--- src/rtl/mesh_core_sink.sv ---
// Mesh core-port receiving endpoint: buffers router packets in a small FIFO,
// drains them at the core's pace and checks destination and per-source sequence.

package mesh_pkg;
  localparam int DATA_W = 8;
  localparam int ID_W   = 4;

  typedef struct packed {
    logic              valid;
    logic [ID_W-1:0]   dest;
    logic [ID_W-1:0]   source;
    logic [DATA_W-1:0] data;
  } packet_t;
endpackage

module mesh_core_sink
  import mesh_pkg::*;
#(
  parameter int X_NODES    = 4,
  parameter int Y_NODES    = 4,
  parameter int X_LOC      = 0,
  parameter int Y_LOC      = 0,
  parameter int FIFO_DEPTH = 4,
  parameter int CNT_WIDTH  = 16
) (
  input  logic                 clk,
  input  logic                 reset_n,
  input  packet_t              i_data,
  input  logic                 i_data_val,
  output logic                 o_en,
  input  logic                 i_drain,
  output logic [DATA_W-1:0]    o_pkt_data,
  output logic [ID_W-1:0]      o_pkt_source,
  output logic                 o_pkt_val,
  output logic                 o_seq_err,
  output logic                 o_dest_err,
  output logic [CNT_WIDTH-1:0] o_rx_count,
  output logic [CNT_WIDTH-1:0] o_err_count
);

  localparam int NUM_NODES = X_NODES * Y_NODES;
  localparam int LOCAL_ID  = Y_LOC * X_NODES + X_LOC;
  localparam int PTR_W     = (FIFO_DEPTH > 1) ? $clog2(FIFO_DEPTH) : 1;
  localparam int FILL_W    = $clog2(FIFO_DEPTH + 1);
  localparam int IDX_W     = (NUM_NODES > 1) ? $clog2(NUM_NODES) : 1;

  localparam logic [FILL_W-1:0] DEPTH_C  = FILL_W'(FIFO_DEPTH);
  localparam logic [PTR_W-1:0]  LAST_PTR = PTR_W'(FIFO_DEPTH - 1);
  localparam logic [ID_W-1:0]   LOCAL_C  = ID_W'(LOCAL_ID);

  // FIFO storage and control
  packet_t             mem_q [FIFO_DEPTH];
  logic [PTR_W-1:0]    wr_ptr_q, wr_ptr_d;
  logic [PTR_W-1:0]    rd_ptr_q, rd_ptr_d;
  logic [FILL_W-1:0]   count_q, count_d;
  logic                wr_en, rd_en;
  packet_t             head;

  // Per-source expected sequence numbers
  logic [DATA_W-1:0]   exp_q [NUM_NODES];
  logic [DATA_W-1:0]   exp_d [NUM_NODES];

  // Registered output stage
  logic [DATA_W-1:0]    pkt_data_q, pkt_data_d;
  logic [ID_W-1:0]      pkt_source_q, pkt_source_d;
  logic                 pkt_val_q, pkt_val_d;
  logic                 seq_err_q, seq_err_d;
  logic                 dest_err_q, dest_err_d;
  logic [CNT_WIDTH-1:0] rx_count_q, rx_count_d;
  logic [CNT_WIDTH-1:0] err_count_q, err_count_d;

  // Head checks
  logic                 src_in_range;
  logic [IDX_W-1:0]     src_idx;
  logic                 head_seq_err;
  logic                 head_dest_err;

  // The router's valid bit is redundant with i_data_val.
  logic unused_valid;
  assign unused_valid = i_data.valid;

  function automatic logic [PTR_W-1:0] ptr_inc(input logic [PTR_W-1:0] p);
    return (p == LAST_PTR) ? '0 : p + 1'b1;
  endfunction

  // Enable depends only on the registered fill level.
  assign o_en  = (count_q < DEPTH_C);
  assign wr_en = i_data_val & o_en;
  assign rd_en = i_drain & (count_q != '0);
  assign head  = mem_q[rd_ptr_q];

  assign src_in_range  = (32'(head.source) < NUM_NODES);
  assign src_idx       = IDX_W'(head.source);
  assign head_seq_err  = !src_in_range || (head.data != exp_q[src_idx]);
  assign head_dest_err = (head.dest != LOCAL_C);

  always_comb begin
    wr_ptr_d = wr_en ? ptr_inc(wr_ptr_q) : wr_ptr_q;
    rd_ptr_d = rd_en ? ptr_inc(rd_ptr_q) : rd_ptr_q;
    unique case ({wr_en, rd_en})
      2'b10:   count_d = count_q + 1'b1;
      2'b01:   count_d = count_q - 1'b1;
      default: count_d = count_q;
    endcase
  end

  always_comb begin
    exp_d        = exp_q;
    pkt_val_d    = 1'b0;
    seq_err_d    = 1'b0;
    dest_err_d   = 1'b0;
    pkt_data_d   = pkt_data_q;
    pkt_source_d = pkt_source_q;
    rx_count_d   = rx_count_q;
    err_count_d  = err_count_q;
    if (rd_en) begin
      pkt_val_d    = 1'b1;
      pkt_data_d   = head.data;
      pkt_source_d = head.source;
      seq_err_d    = head_seq_err;
      dest_err_d   = head_dest_err;
      // Any in-range packet resynchronises its source, even on error.
      if (src_in_range) begin
        exp_d[src_idx] = head.data + 1'b1;
      end
      if (rx_count_q != '1) begin
        rx_count_d = rx_count_q + 1'b1;
      end
      if ((head_seq_err || head_dest_err) && (err_count_q != '1)) begin
        err_count_d = err_count_q + 1'b1;
      end
    end
  end

  // NOTE: payload storage has no reset; an empty FIFO is defined by count/pointers alone.
  always_ff @(posedge clk) begin
    if (wr_en) begin
      mem_q[wr_ptr_q] <= i_data;
    end
  end

  // NOTE: all state uses non-blocking assignments so every register samples pre-edge values.
  always_ff @(posedge clk or negedge reset_n) begin
    if (!reset_n) begin
      wr_ptr_q     <= '0;
      rd_ptr_q     <= '0;
      count_q      <= '0;
      pkt_val_q    <= 1'b0;
      seq_err_q    <= 1'b0;
      dest_err_q   <= 1'b0;
      pkt_data_q   <= '0;
      pkt_source_q <= '0;
      rx_count_q   <= '0;
      err_count_q  <= '0;
      for (int s = 0; s < NUM_NODES; s++) begin
        exp_q[s] <= DATA_W'(1);
      end
    end else begin
      wr_ptr_q     <= wr_ptr_d;
      rd_ptr_q     <= rd_ptr_d;
      count_q      <= count_d;
      pkt_val_q    <= pkt_val_d;
      seq_err_q    <= seq_err_d;
      dest_err_q   <= dest_err_d;
      pkt_data_q   <= pkt_data_d;
      pkt_source_q <= pkt_source_d;
      rx_count_q   <= rx_count_d;
      err_count_q  <= err_count_d;
      exp_q        <= exp_d;
    end
  end

  assign o_pkt_data   = pkt_data_q;
  assign o_pkt_source = pkt_source_q;
  assign o_pkt_val    = pkt_val_q;
  assign o_seq_err    = seq_err_q;
  assign o_dest_err   = dest_err_q;
  assign o_rx_count   = rx_count_q;
  assign o_err_count  = err_count_q;

endmodule

--- config.mk ---
export PLATFORM = asap7
export DESIGN_NAME = mesh_core_sink
export DESIGN_NICKNAME = d
export VERILOG_FILES = /design/src/rtl/mesh_core_sink.sv
export SDC_FILE = /design/constraint.sdc
export NUM_CORES = 1
export LEC_CHECK = 0
export BUFFER_PORTS_ARGS = -buffer_cell BUFx2_ASAP7_75t_R
export CAP_MARGIN = 20
export CORE_MARGIN = 1
export CORE_UTILIZATION = 45
export CORNER = BC
export CTS_CLUSTER_SIZE = 24
export DETAILED_ROUTE_END_ITERATION = 7
export GPL_TIMING_DRIVEN = 0
export PLACE_DENSITY = 0.75
export RECOVER_POWER = 100
export SLEW_MARGIN = 40
export SYNTH_ARGS = -nofsm -noshare
export SYNTH_HDL_FRONTEND = slang
export SYNTH_SLANG_ARGS = --single-unit
--- constraint.sdc ---
# times in ps, capacitances in fF
create_clock -name clk -period 490 [get_ports clk]
set_input_delay 0 -clock clk [delete_from_list [all_inputs] [get_ports clk]]
set_output_delay 0 -clock clk [all_outputs]
set_load 2 [all_outputs]
==> results of run 1 <==
==> area by class of cell <==
cell class / instances / area (um^2)
inverter: 93 / 4.10
tap: 148 / 4.32
sequential: 246 / 87.7
clock inverter: 10 / 0.656
clock buffer: 44 / 7.19
multi-input combinational: 817 / 85.4
buffer: 99 / 7.70
tie: 182 / 7.96
timing repair buffer: 199 / 14.5
fill: 1931 / 185
==> power groups by stage <==
stage	registers [mW]	logic, mW	clock network (mW)
after CTS	1.67	3.05	0.673
final	1.67	3.06	0.671
after detailed placement	1.69	2.99	0
after global placement	1.69	2.96	0
after global routing	1.69	3.16	0.698
after floorplan	1.65	2.52	0
==> through the flow <==
| stage | utilization | hold slack, ps | setup slack (ps) | instances | power, mW |
|---|---|---|---|---|---|
| 5_1_grt | 0.543 | 3.12 | 39.7 | 1838 | 5.55 |
| 3_3_place_gp | 0.501 | 19.1 | 96.3 | 1652 | 4.65 |
| 6_report | 0.543 | 5.92 | 49.2 | 1838 | 5.40 |
| 4_1_cts | 0.545 | 2.30 | 92.5 | 1836 | 5.39 |
| 3_5_place_dp | 0.503 | 13.1 | 95.8 | 1654 | 4.67 |
| 2_1_floorplan | - | -25.8 | 133 | 1437 | 4.17 |
==> tightest hold or removal path, stage by stage <==
cell     delay, ps
BUFx2           10
BUFx2           12
BUFx2           12
BUFx2           12
BUFx2           16
NAND2x1         14
XNOR2x2         21
==> routing by layer <==
| metal | global-route usage | up-vias | part of all wire |
|---|---|---|---|
| M7 | 0 | - | 0 |
| M2 | 0.237 | 7503 | 0.34 |
| M1 | - | 4894 | - |
| M4 | 0.0188 | 136 | 0.11 |
| M3 | 0.220 | 953 | 0.51 |
| M5 | 0.0232 | 0 | 0.031 |
| M6 | 0 | 0 | 0 |
==> worst paths after layout <==
check	end	slack [ps]	from
setup / recovery	o_err_count[2]	49	rd_ptr_q[0]
hold / removal	wr_ptr_q[0]	6	i_data_val
setup reg to reg	o_err_count[2]	49	rd_ptr_q[0]
hold reg to reg	o_err_count[15]	40	o_err_count[15]
max in group asynchronous	exp_q[0]	151	reset_n
min in group asynchronous	o_err_count[9]	22	reset_n
==> repair_timing <==
action,CTS,global route
resized for setup,0,0
hold buffers,128,2
hold endpoints to repair,214,57
==> flip-flops by register name (all words and copies together) (netlist names) <==
signal        cells
exp_q           128
mem_q            64
o_err_count      16
o_rx_count       16
o_pkt_data        8
o_pkt_source      4
count_q           3
rd_ptr_q          2
wr_ptr_q          2
o_dest_err        1
o_pkt_val         1
o_seq_err         1
==> kinds of logic (layout without fill, tap and decap cells) <==
logic type / count (synthesis) / in the layout / share of synthesized area
AOI/OAI and AO/OA: 426 / 426 / 0.253
xor gates and xnor gates: 42 / 42 / 0.0371
and+or+nand+nor: 349 / 349 / 0.172
other: 1 / 182 / 0.000236
buffers and inverters: 192 / 445 / 0.0651
DFF: 246 / 246 / 0.472
==> cells in the final DEF, fill, tap and decap left out, drive strengths merged <==
master and count:
OAI21 18, OR2 14, BUF 342, NAND2 46, OA21 113, AND3 14
AOI21 3, AO221 2, OR4 15, DFFASRHQN 182, DFFHQN 64, NOR2 180
OR5 2, XOR2 9, OR3 27, AO33 2, AOI211 50, TIEHI 182
NAND3 1, OA211 34, XNOR2 33, AO211 12, OA22 1, AND2 22
AO21 191, AND4 24, AND5 4, INV 103
==> qor.txt, run 1 <==
Synth Register Bits -> 246
Starting Density -> 0.459
Die Span X -> 22.3 um
crit start category -> flip-flop
DR vias -> 13500
Final setup viols -> 0
Port-buffer cells -> 67
M4 WL -> 489 um
Post-Route WL -> 4310 um
Synth area leaders -> DFFASRHQNx1 37%, DFFHQNx1 10%, AO21x1 9.0%
Detail Route Antenna Nets -> 0
CP endpoint kind -> flip-flop
CP most frequent cell -> BUFx2
status -> finished, final reports clean
CTS root buf -> BUFx4
routed wl M3 -> 2210 um
Avg WL per Cell -> 2.34 um
Post-DP Area -> 203 um^2
area delta synth->final -> 18.3%
htree depth -> 1
clock skew -> 6.85 ps
Hold Crit Class -> primary input to flip-flop
slowest stage cell, crit path -> DFFASRHQNx1
FF-to-FF path depth -> 16
routability cong. -> 0.633
worst skew pair latency -> 78 ps
slowest cell delay on critical path -> 39 ps
nets -> 1688
# IOs -> 69
CP top delay family -> buffers and inverters
Vias per Instance -> 7.34
all-layer global routing usage -> 0.103
maximum clock path buffer count -> 3
vias in the first global route -> 12300
TritonCTS buffer count -> 29
most frequent cell after synthesis -> AO21x1
hold path cells -> 7
Overflow after GRT -> 0
Tmin final -> 441 ps
Gate power share -> 0.566
synthesized cell area -> 186 um^2
wl on M2 -> 1470 um
Die Ht -> 22.3 um
WP buf/inv -> 5
Yosys cell types -> 36
crit path cell chain -> BUFx2, NAND2x1, OA211x2, BUFx2, NOR2x1, BUFx2, BUFx2, AOI211x1, OAI21x1, OA211x2, XNOR2x2, OR4x1, OR3x1, BUFx6f, NAND2x1, XNOR2x2
largest net degree at the start of global routing -> 69
Setup TNS -> 0 ps
most instantiated cells after synthesis -> 191 x AO21x1, 182 x DFFASRHQNx1, 179 x NOR2x1
Int Pwr -> 3.22 mW
Max Cap Viol -> 0
Yosys Warn Count -> 1
sw frac -> 0.405
FMAX -> 2270 MHz
Mapped Cells -> 1256
residual DRC count -> 0
Clk pin slew, worst setup/hold paths -> 14 ps
drt pass-1 iters -> 4
Detailed Place HPWL -> 2910 um
Post-CTS Setup Repair Bufs -> 0
CTS tree -> done
Sw Pwr -> 2.19 mW
synthesized area per cell -> 0.148 um^2
DIE AREA -> 497 um^2
initial drt markers -> 264
first-pass GRT wire length -> 6630 um
Fin. Hold Viols -> 0
Synth Flop Type -> DFFASRHQNx1
share of cells above drive strength 1 -> 0.346
P_leak -> 111 nW
Synth top area share -> 0.372
row cnt -> 74
Pwr Density -> 24600 mW/mm^2
Final Cycle Share -> 0.900
CP max FO -> 10
worst relative slew slack -> 0.221
Req. time, crit path -> 553 ps
Seq/Total Area, Yosys -> 0.472
crit path kind -> flip-flop to flip-flop
final instance area -> 220 um^2
antenna cell count -> 0
Slew @ Worst Pin -> 249 ps
Final Max Tran Viols -> 0
sinks on the clock net -> 246
Worst EP arrival -> 504 ps
Seq pwr share -> 0.310
core footprint -> 405 um^2
leading area contributor after synthesis -> DFFASRHQNx1
clock power share -> 0.124
worst vdd ir -> 7.19 mV
RSZ-0062 raised after global routing -> no
cell depth of the worst setup path -> 16
ys async rst share -> 0.740
Power figures use the tool's default switching activity.
==> run 2: changes to the inputs <==
==> constraint.sdc (replaced) <==
# times in ps, capacitances in fF
create_clock -name clk -period 490 [get_ports clk]
set_input_delay 98 -clock clk [delete_from_list [all_inputs] [get_ports clk]]
set_output_delay 98 -clock clk [all_outputs]
set_load 2 [all_outputs]
==> run 2 against run 1 <==
  * Non-clock buffer count down 130
  * Critical path type unchanged
  * First-iteration DRC count up 1.5%
  * Sequential share of layout area up 1.8 points
  * Combinational power down 2%
  * Flip-flop and latch count unchanged
  * Global-route usage down 0.42 points
  * Routed wire length down 3.9%
  * Via count down 4.0%
  * Utilization down 2.3 points
  * Sequential power about the same
  * Clock power about the same
  * Final cell count down 7.1%
==> qor.txt, run 2 (synthesized netlist as in run 1, its figures left out) <==
post-place setup slack -> 95.8 ps
Die Ht -> 22.3 um
slowest cell delay on critical path -> 39 ps
worst vdd ir -> 7.21 mV
status -> finished, final reports clean
Sw Pwr -> 2.16 mW
Biggest register -> exp_q
drt pass-1 iters -> 4
Final Cycle Share -> 0.901
Vias per Instance -> 7.58
htree depth -> 1
TritonCTS buffer count -> 29
residual DRC count -> 0
DIE AREA -> 497 um^2
antenna cell count -> 0
routability cong. -> 0.633
Tmin final -> 441 ps
clock power share -> 0.126
crit path cell chain -> BUFx2, NAND2x1, OA211x2, BUFx2, NOR2x1, BUFx2, BUFx2, AOI211x1, OAI21x1, OA211x2, XNOR2x2, OR4x1, OR3x1, BUFx6f, NAND2x1, XNOR2x2
DR vias -> 12900
worst relative slew slack -> 0.188
Hold Crit Class -> primary input to flip-flop
crit start category -> flip-flop
# IOs -> 69
crit path kind -> flip-flop to flip-flop
core footprint -> 405 um^2
worst skew pair latency -> 78 ps
most frequent cells in the layout -> 191 x AO21x1, 182 x DFFASRHQNx1, 182 x TIEHIx1
sw frac -> 0.406
CP top delay family -> buffers and inverters
Post-DP Area -> 203 um^2
all-layer global routing usage -> 0.0984
area delta synth->final -> 13.2%
Port-buffer cells -> 67
CP most frequent cell -> BUFx2
CTS tree -> done
Gate power share -> 0.561
CTS root buf -> BUFx4
hold slack final -> 36.8 ps
CP endpoint kind -> flip-flop
WP buf/inv -> 5
Die Span X -> 22.3 um
Int Pwr -> 3.17 mW
Setup TNS -> 0 ps
Seq pwr share -> 0.313
slowest stage cell, crit path -> DFFASRHQNx1
maximum clock path buffer count -> 3
Detail Route Antenna Nets -> 0
P_leak -> 105 nW
clock skew -> 6.89 ps
Clk pin slew, worst setup/hold paths -> 13 ps
final instance area -> 210 um^2
CTS hold repair buffers -> 0
largest registers -> exp_q x128, mem_q x64
Req. time, crit path -> 553 ps
Final setup viols -> 0
Final WS setup -> 48.6 ps
share of cells above drive strength 1 -> 0.292
Worst EP arrival -> 505 ps
initial drt markers -> 268
Final Max Tran Viols -> 0
Slew @ Worst Pin -> 260 ps
Finished Core Util -> 0.519
first-pass GRT wire length -> 6340 um
max reg flops -> 128
CP max FO -> 10
largest net degree at the start of global routing -> 69
FMAX -> 2270 MHz
Overflow after GRT -> 0
nets -> 1558
row cnt -> 74
vias in the first global route -> 11600
Post-Route WL -> 4140 um
Detailed Place HPWL -> 2910 um
Pwr Density -> 25400 mW/mm^2
fill count -> 1997
sinks on the clock net -> 246
Avg WL per Cell -> 2.43 um
RSZ-0062 raised after global routing -> no
Post-CTS Setup Repair Bufs -> 0
Fin. Hold Viols -> 0
commonest non-fill, non-tap cell in the layout -> AO21x1
Starting Density -> 0.459
PostCTS Resize Cnt -> 0
Max Cap Viol -> 0
==> run 2: path summary, 6_finish.rpt <==
check                                 from               to  slack [ps]  depth (start not counted)
min in group asynchronous          reset_n  o_err_count[13]          53                          1
min                              i_data[6]      mem_q[2][6]          37                          2
min reg2reg                o_err_count[15]  o_err_count[15]          40                          1
max reg2reg                    rd_ptr_q[0]   o_err_count[2]          49                         16
max in group asynchronous          reset_n         exp_q[0]         111                          3
max                            rd_ptr_q[0]   o_err_count[2]          49                         16
==> run 2: power by group through the flow <==
stage / logic [mW] / clock network (mW) / registers [mW]
floorplan: 2.52 / 0 / 1.65
global placement: 2.96 / 0 / 1.69
detailed placement: 2.99 / 0 / 1.69
CTS: 2.99 / 0.673 / 1.67
global route: 3.10 / 0.698 / 1.69
finish: 2.99 / 0.670 / 1.67
==> run 2: worst register-to-register path, delay by kind of cell (launching register included) <==
kind,cells,stage delay [ps]
buf+inv,5,128
simple gates,5,117
compound gates,4,96
xor+xnor,2,49
flops,1,39
==> run 2: cell type report <==
cell class,count,area [um^2],share of cell area
buffer,99,7.70,0.0367
timing repair buffer,69,5.03,0.0240
clock inverter,10,0.656,0.00312
clock buffer,44,7.19,0.0342
multi-input combinational,817,85.4,0.407
inverter,93,4.10,0.0195
sequential,246,87.7,0.417
tie,182,7.96,0.0379
tap,148,4.32,0.0206
==> run 2: per-stage QoR <==
step                      power [mW]  instances
after floorplan                 4.17       1437
after global placement          4.65       1652
after detailed placement        4.67       1654
after CTS                       5.34       1708
after global routing            5.49       1708
final                           5.34       1708
==> run 2: layer usage <==
metal	wire [um]	part of all wire	global-route usage
M2	1460	0.35	0.232
M3	2090	0.50	0.206
M4	468	0.11	0.0188
M5	127	0.031	0.0228
M6	0	0	0
M7	0	0	0
==> run 3: changes to the inputs <==
- CORE_UTILIZATION: 45 -> 40
- PLACE_DENSITY: 0.75 -> 0.63
==> run 3 against run 2 <==
  * Design area decreased by 0.74%
  * Fmax down 1.1%
  * Critical path depth shrank 1
  * Global-route usage fell by 0.68 points
  * Worst setup slack got worse by 5.0 ps
  * Sequential share of layout area is 0.31 points higher
  * Largest cell class unchanged
  * Highest routed layer unchanged
==> qor.txt, run 3 (synthesized netlist as in run 1, its figures left out) <==
Final Max Tran Viols -> 0
drt pass-1 iters -> 5
CP most frequent cell -> BUFx2
TritonCTS buffer count -> 15
Setup TNS -> 0 ps
slowest stage cell, crit path -> DFFASRHQNx1
vias in the first global route -> 11300
Req. time, crit path -> 538 ps
CP endpoint kind -> flip-flop
crit start category -> flip-flop
status -> finished, final reports clean
Most Crowded Layer GR -> M2
Avg WL per Cell -> 2.55 um
wl on M2 -> 1670 um
Pwr Density -> 25300 mW/mm^2
Final Cycle Share -> 0.911
commonest non-fill, non-tap cell in the layout -> AO21x1
initial drt markers -> 306
Hold Crit Class -> flip-flop to flip-flop
Biggest register -> exp_q
Starting Density -> 0.405
all-layer global routing usage -> 0.0917
worst relative slew slack -> 0.218
core footprint -> 458 um^2
first-pass GRT wire length -> 6490 um
Tmin final -> 446 ps
htree depth -> 1
Fin. Hold Viols -> 0
Port-buffer cells -> 67
routability cong. -> 0.583
area delta synth->final -> 12.4%
share of cells above drive strength 1 -> 0.280
row cnt -> 79
DIE AREA -> 554 um^2
slowest cell delay on critical path -> 47 ps
hold slack final -> 39.5 ps
Clk pin slew, worst setup/hold paths -> 19 ps
nets -> 1544
final instance area -> 208 um^2
routed wl M3 -> 2180 um
residual DRC count -> 0
worst vdd ir -> 6.57 mV
Detailed Place HPWL -> 3040 um
sinks on the clock net -> 246
PostCTS Resize Cnt -> 0
fill count -> 2284
antenna cell count -> 0
CP max FO -> 10
M2 Resource Use GR -> 0.222
maximum clock path buffer count -> 3
CTS tree -> done
Detail Route Antenna Nets -> 0
Die Span X -> 23.5 um
clock skew -> 7.61 ps
# IOs -> 69
crit path cell chain -> INVx1, OA211x2, BUFx2, NOR2x1, BUFx2, BUFx2, AOI211x1, OAI21x1, OA211x2, XNOR2x2, OR4x1, OR3x2, BUFx6f, NAND2x2, AND3x1
CTS hold repair buffers -> 0
FMAX -> 2240 MHz
crit path kind -> flip-flop to flip-flop
Post-Route WL -> 4300 um
worst skew pair latency -> 68 ps
Vias per Instance -> 7.53
Die Ht -> 23.5 um
largest registers -> exp_q x128, mem_q x64
Final setup viols -> 0
Worst EP arrival -> 495 ps
max reg flops -> 128
Post-CTS Setup Repair Bufs -> 0
Overflow after GRT -> 0
DR vias -> 12700
M4 WL -> 343 um
M3 usage -> 0.191
RSZ-0062 raised after global routing -> no
most frequent cells in the layout -> 191 x AO21x1, 182 x DFFASRHQNx1, 182 x TIEHIx1
Slew @ Worst Pin -> 250 ps
P_leak -> 105 nW
Post-DP Area -> 204 um^2
CTS root buf -> BUFx8
GR Util M4 -> 0.0172
largest net degree at the start of global routing -> 65
Max Cap Viol -> 0
[run 3: cell type report]
cell class                 count  area, um^2  area share
clock buffer                  23        5.58      0.0268
buffer                        99        7.71      0.0370
tie                          182        7.96      0.0382
timing repair buffer          69        5.03      0.0241
clock inverter                 3       0.292     0.00140
multi-input combinational    817        85.5       0.410
inverter                      93        4.08      0.0196
tap                          158        4.61      0.0221
sequential                   246        87.7       0.421
[run 3: power breakdown]
group / total, mW / leakage [nW] / internal (mW) / switching (mW)
Clock: 0.595 / 5.64 / 0.318 / 0.277
Combinational: 3.00 / 67.4 / 1.42 / 1.59
Sequential: 1.67 / 31.5 / 1.37 / 0.298
[run 3: layer usage]
layer  vias to the layer above  share of wire
M1                        4594              -
M2                        7354           0.39
M3                         703           0.51
M4                          82          0.080
M5                           0          0.025
M6                           0              0
M7                           -              0
[run 3: per-stage QoR]
stage / util / std cells / worst slack [ps] / power, mW
2_1_floorplan: - / 1437 / 133 / 4.17
3_3_place_gp: 0.443 / 1662 / 29.8 / 4.67
3_5_place_dp: 0.444 / 1664 / 89.6 / 4.69
4_1_cts: 0.457 / 1690 / 86.4 / 5.28
5_1_grt: 0.455 / 1690 / 37.6 / 5.42
6_report: 0.455 / 1690 / 43.6 / 5.27
[run 3: worst max-delay path: cells and delay by family (launching register included)]
family / cells / cell delay [ps]
buf+inv: 5 / 132
simple gates: 5 / 109
flops: 1 / 47
xor+xnor: 1 / 25
compound gates: 4 / 102
[run 3: final timing paths]
path | cells past startpoint | startpoint | end | slack (ps)
worst max-delay path | 15 | rd_ptr_q[1] | o_err_count[1] | 44
worst min-delay path | 1 | o_err_count[15] | o_err_count[15] | 39
worst max register to register | 15 | rd_ptr_q[1] | o_err_count[1] | 44
worst min register to register | 1 | o_err_count[15] | o_err_count[15] | 39
max in group asynchronous | 3 | reset_n | exp_q[16] | 100
min in group asynchronous | 1 | reset_n | o_err_count[10] | 75
